[src/rtl/cmp_arbiter.sv]
// cmp_arbiter: round-robin arbiter in front of one shared unsigned comparator.
// Each accepted request is compared in one cycle. The result sits in a
// single-entry register until the consumer takes it.
// A new result may replace the drained one on the same edge, so there is no bubble.
// Optional build macro CMP_ARB_STATS_EN adds gnt_cnt: a saturating
// 16-bit transfer counter for each requester.
module cmp_arbiter #(
    parameter int WIDTH = 8,
    parameter int N_REQ = 4,
    parameter int ID_W  = 2
) (
    input  logic                   clk,
    input  logic                   rst_n,
    input  logic [N_REQ-1:0]       req_valid,
    output logic [N_REQ-1:0]       req_ready,
    input  logic [N_REQ*WIDTH-1:0] req_a,
    input  logic [N_REQ*WIDTH-1:0] req_b,
    output logic                   rsp_valid,
    input  logic                   rsp_ready,
    output logic [ID_W-1:0]        rsp_id,
    output logic                   rsp_equal,
    output logic                   rsp_greater,
    output logic                   rsp_less,
    output logic                   busy
`ifdef CMP_ARB_STATS_EN
    ,
    output logic [N_REQ*16-1:0]    gnt_cnt
`endif
);

    localparam logic [0:0] S_EMPTY = 1'b0;
    localparam logic [0:0] S_FULL  = 1'b1;

    logic [0:0]       state;
    logic [ID_W-1:0]  last_grant;
    logic [N_REQ-1:0] gnt_oh;
    logic [ID_W-1:0]  gnt_id;
    logic             gnt_found;
    logic             accept;
    logic             xfer;
    logic [WIDTH-1:0] a_sel;
    logic [WIDTH-1:0] b_sel;

    // Round-robin search: the first valid requester above last_grant wins.
    // If none is found, the search wraps to requester 0 and goes up to last_grant.
    always_comb begin
        // NOTE: every output of this block gets a default first; a path that skips an assignment would infer a latch.
        gnt_oh    = '0;
        gnt_id    = '0;
        gnt_found = 1'b0;
        for (int i = 0; i < N_REQ; i++) begin
            if (!gnt_found && req_valid[i] && (i > int'(last_grant))) begin
                gnt_found = 1'b1;
                gnt_oh[i] = 1'b1;
                gnt_id    = ID_W'(i);
            end
        end
        for (int i = 0; i < N_REQ; i++) begin
            if (!gnt_found && req_valid[i] && (i <= int'(last_grant))) begin
                gnt_found = 1'b1;
                gnt_oh[i] = 1'b1;
                gnt_id    = ID_W'(i);
            end
        end
    end

    // Handshake: accept when the result slot is empty or is being drained this cycle.
    // req_ready depends only on control signals, so no operand bit reaches it.
    always_comb begin
        accept    = (state == S_EMPTY) || rsp_ready;
        req_ready = (accept && rst_n) ? gnt_oh : '0;
        xfer      = |req_ready;
    end

    // Operand mux: pass the granted requester's operands to the shared comparator.
    always_comb begin
        a_sel = '0;
        b_sel = '0;
        for (int i = 0; i < N_REQ; i++) begin
            if (gnt_oh[i]) begin
                a_sel = req_a[i*WIDTH +: WIDTH];
                b_sel = req_b[i*WIDTH +: WIDTH];
            end
        end
    end

    // EMPTY/FULL state and the result register, loaded on every transfer.
    // last_grant moves only when a transfer happens.
    always_ff @(posedge clk or negedge rst_n) begin
        if (!rst_n) begin
            // NOTE: the result fields are reset as well, so no stale result is visible after reset.
            state       <= S_EMPTY;
            last_grant  <= ID_W'(N_REQ - 1);
            rsp_id      <= '0;
            rsp_equal   <= 1'b0;
            rsp_greater <= 1'b0;
            rsp_less    <= 1'b0;
        end else begin
            // NOTE: sequential state uses non-blocking assignment, so every flop samples values from before the edge.
            if (xfer) begin
                state       <= S_FULL;
                last_grant  <= gnt_id;
                rsp_id      <= gnt_id;
                rsp_equal   <= (a_sel == b_sel);
                rsp_greater <= (a_sel >  b_sel);
                rsp_less    <= (a_sel <  b_sel);
            end else if (rsp_ready) begin
                state <= S_EMPTY;
            end
        end
    end

    // busy and rsp_valid both show that the result register is occupied.
    always_comb begin
        rsp_valid = (state == S_FULL);
        busy      = (state == S_FULL);
    end

`ifdef CMP_ARB_STATS_EN
    logic [15:0] cnt_q [N_REQ];

    // Transfer counter for each requester. It stops at 0xFFFF and does not wrap.
    always_ff @(posedge clk or negedge rst_n) begin
        if (!rst_n) begin
            for (int i = 0; i < N_REQ; i++) begin
                cnt_q[i] <= '0;
            end
        end else begin
            for (int i = 0; i < N_REQ; i++) begin
                if (req_ready[i] && (cnt_q[i] != 16'hFFFF)) begin
                    cnt_q[i] <= cnt_q[i] + 16'd1;
                end
            end
        end
    end

    // Pack the counters with the same layout as req_a.
    always_comb begin
        gnt_cnt = '0;
        for (int i = 0; i < N_REQ; i++) begin
            gnt_cnt[i*16 +: 16] = cnt_q[i];
        end
    end
`endif

endmodule

[config.mk]
export PLATFORM = ihp-sg13g2
export DESIGN_NAME = cmp_arbiter
export DESIGN_NICKNAME = d
export VERILOG_FILES = /design/src/rtl/cmp_arbiter.sv
export SDC_FILE = /design/constraint.sdc
export NUM_CORES = 1
export LEC_CHECK = 0
export BUFFER_PORTS_ARGS = -buffer_cell sg13g2_buf_2
export CORE_MARGIN = 18
export CORE_UTILIZATION = 30
export DETAILED_ROUTE_END_ITERATION = 10
export PLACE_DENSITY_LB_ADDON = 0.3
export RECOVER_POWER = 50
export SYNTH_ARGS = -nofsm -noshare
export SYNTH_HDL_FRONTEND = slang
export SYNTH_SLANG_ARGS = --single-unit
[constraint.sdc]
create_clock -name clk -period 1.8 [get_ports clk]
set_clock_uncertainty 0.15 [all_clocks]
set_input_delay 0.27 -clock clk [delete_from_list [all_inputs] [get_ports clk]]
set_output_delay 0.27 -clock clk [all_outputs]
set_load 0.01 [all_outputs]
==> results.sh <==
export IMPL_rows=25
export IMPL_core_mm2=0.00912
export IMPL_cts_root_buffer="buf_4"
export IMPL_netlist_instances=248
export IMPL_die_y_um=133
export IMPL_cp_slowest_cell="a221oi_1"
export IMPL_hold_path_class="reg2reg"
export IMPL_clk_pin_slew_worst_paths_ns=0.04
export IMPL_n_antenna_cell=0
export IMPL_pwr_share_clk_pct=7.3
export IMPL_io_pins=82
export IMPL_h_tree_depth=1
export IMPL_internal_power_uw=847
export IMPL_grt_max_degree=9
export IMPL_worst_path_max_fanout=7
export IMPL_ys_ff_latch=8
export IMPL_fin_crit_ns=1.81
export IMPL_setup_viol=1
export IMPL_crit_chain="buf_2, or2_1, buf_2, a21oi_2, or2_1, buf_2, a221oi_1, a221oi_1, or3_1, a21o_1, a221oi_1"
export IMPL_cts_buffer_depth=2
export IMPL_fmax_ghz=0.553
export IMPL_synth_largest_area_cell="dfrbpq_1"
export IMPL_cts_tree="built"
export IMPL_port_buffer_count=81
export IMPL_cts_sinks=8
export IMPL_yosys_area_top_type_share_pct=13.9
export IMPL_grt_pass1_vias=2465
export IMPL_seqPwrFrac_pct=25.0
export IMPL_combPwrFrac_pct=67.8
export IMPL_synth_most_common_cell="nand2_1"
export IMPL_cp_data_arrival_time_ns=1.68
export IMPL_p_leak_uw=0.325
export IMPL_power_density_mw_per_mm2=337
export IMPL_synth_seq_area_share_pct=13.9
export IMPL_relSlewSlack_pct=90.0
export IMPL_ys_top_cells_by_area="dfrbpq_1, a221oi_1, nand2_1"
export IMPL_criticalPathCategory="in2reg"
export IMPL_wirelength_um=9610
export IMPL_drc=0
export IMPL_place_congestion=0.528
export IMPL_drv_cap=0
export IMPL_clkLatencyLatePin_ns=0.16
export IMPL_dr_pass1_iters=4
export IMPL_status="finished, violations left"
export IMPL_synthTopCellsByCount="nand2_1, a21oi_1, a221oi_1"
export IMPL_antenna_found_initial=0
export IMPL_taps=0
export IMPL_p_sw_share_pct=39.7
export IMPL_num_vias=2324
export IMPL_grt_overflow=0
export IMPL_wl_per_cell_um=24.1
export IMPL_design_die_area_mm2=0.0177
export IMPL_slew_violations=0
export IMPL_crit_required_ns=1.68
export IMPL_numCtsBuffers=3
export IMPL_die_w_um=133
export IMPL_critPathCaptureType="flip-flop"
export IMPL_utilization_pct=45.7
export IMPL_rsz0062_at_grt="true"
export IMPL_synth_avg_cell_area_um2=11.4
export IMPL_violations="setup timing"
export IMPL_drtAntennaViolNets=0
export IMPL_area_delta_synth_final_pct=47.3
export IMPL_layout_drive_gt1_share_pct=28.4
export IMPL_dpl_worst_slack_ns=-0.173
export IMPL_dp_cells=390
export IMPL_worstReg2RegStart="last_grant[1]$_DFFE_PN1P_"
export IMPL_start_util_pct=31.0
export IMPL_grtUsageTotal_pct=7.29
export IMPL_grt_pass1_wl_um=14900
export IMPL_yosys_warnings=1
export IMPL_post_route_period_util_pct=100
export IMPL_worstMarginPinSlew_ns=0.251
export IMPL_start_kind="input pin"
export IMPL_crit_path_max_incr_delay_ns=0.24
export IMPL_p_sw_uw=558
export IMPL_hpwl_um=8440
export IMPL_synth_flop_cell="dfrbpq_1"
export IMPL_setup_tns_ns=-0.00741
export IMPL_final_cells=398
export IMPL_holdCritStartpoint="rsp_id[1]$_DFFE_PN0P_"
export IMPL_syn_num_nets=319
export IMPL_via_per_inst=5.84
export IMPL_drv_fanout=0
export IMPL_finalHoldViolCount=0
export IMPL_setup_slack_ns=-0.00741
export IMPL_crit_start="req_valid[3]"
export IMPL_synth_cell_types=33
export IMPL_nNetsFinal=471
export IMPL_peakVddDrop_v=0.0146
export IMPL_netlist_area_mm2=0.00283
export IMPL_drtIter0Drc=191
[cell usage in the layout (no fill, tap or decap), types with 2 or more instances in the layout]
cell,instances
buf_2,89
buf_1,70
nand2_1,37
a221oi_1,25
a21oi_1,24
and2_1,23
nand3_1,18
nand4_1,11
a21o_1,10
o21ai_1,9
nand3b_1,8
buf_4,8
or2_1,6
inv_1,6
dfrbpq_1,6
buf_8,6
nor2_1,5
and4_1,5
nand2b_1,4
nor2b_1,4
a21oi_2,4
a22oi_1,4
and3_1,3
nor3_1,2
dfrbpq_2,2
[final timing paths]
check | endpoint | slack, ns | depth (start not counted)
worst max-delay path | rsp_greater$_DFFE_PN0P_ | -0.007 | 11
worst min-delay path | rsp_id[1]$_DFFE_PN0P_ | 0.13 | 2
worst max register to register | rsp_greater$_DFFE_PN0P_ | -0.007 | 10
worst min register to register | rsp_id[1]$_DFFE_PN0P_ | 0.13 | 2
max in group asynchronous | rsp_id[1]$_DFFE_PN0P_ | 1.10 | 2
min in group asynchronous | last_grant[0]$_DFFE_PN1P_ | 0.37 | 2
[cell families (layout without fill, tap and decap cells)]
logic type      count (synthesis)  count (layout)  share of synthesized area (%)
compound gates                 77              77                           31.4
xor+xnor                        2               2                           1.03
buf+inv                        30             180                           10.4
flops                           8               8                           13.9
simple gates                  131             131                           43.3
[flip-flops by register name, summed over array words and instances (netlist names)]
register / count
rsp_greater: 1
busy: 1
rsp_equal: 1
rsp_less: 1
last_grant: 2
rsp_id: 2
[stage by stage]
stage | cell area [µm²] | hold WS [ns] | total power, µW
2_1_floorplan | 2830 | 0.136 | 888
4_1_cts | 4150 | 0.139 | 1400
3_3_place_gp | 4040 | 0.127 | 1250
5_1_grt | 4170 | 0.152 | 1520
6_report | 4170 | 0.134 | 1410
3_5_place_dp | 4040 | 0.129 | 1260
[routing by layer]
layer	global-route usage, %	vias up	wire (µm)
Metal5	0	-	0
Metal4	0.375	0	186
Metal3	11.8	28	4320
Metal2	17.7	1061	5100
Metal1	-	1235	-
[layout make-up]
type / count / area, µm²
clock buffer: 3 / 43.5
multi-input combinational: 210 / 2160
timing repair buffer: 170 / 1530
sequential: 8 / 396
fill: 623 / 4950
inverter: 7 / 39.9
[repair_timing]
item / 4_1_cts / 5_1_grt
gates cloned: 0 / 0
hold buffers: 0 / 0
resized for setup: 8 / 2
setup endpoints to repair: 3 / 4
pin swaps: 11 / 6
setup buffers: 3 / 2
[power by group through the flow]
stage / logic, µW / clock network, µW / registers [µW]
after floorplan: 541 / 0 / 348
after global placement: 896 / 0 / 349
after detailed placement: 910 / 0 / 350
after CTS: 941 / 101 / 354
after global routing: 1050 / 110 / 359
final: 952 / 102 / 351
[critical path, delay by kind of cell]
kind,cells,cell delay [ns]
buffers and inverters,3,0.30
AOI/OAI and AO/OA,5,0.70
and+or+nand+nor,3,0.40
No activity file was read; power rests on OpenSTA's default activity.
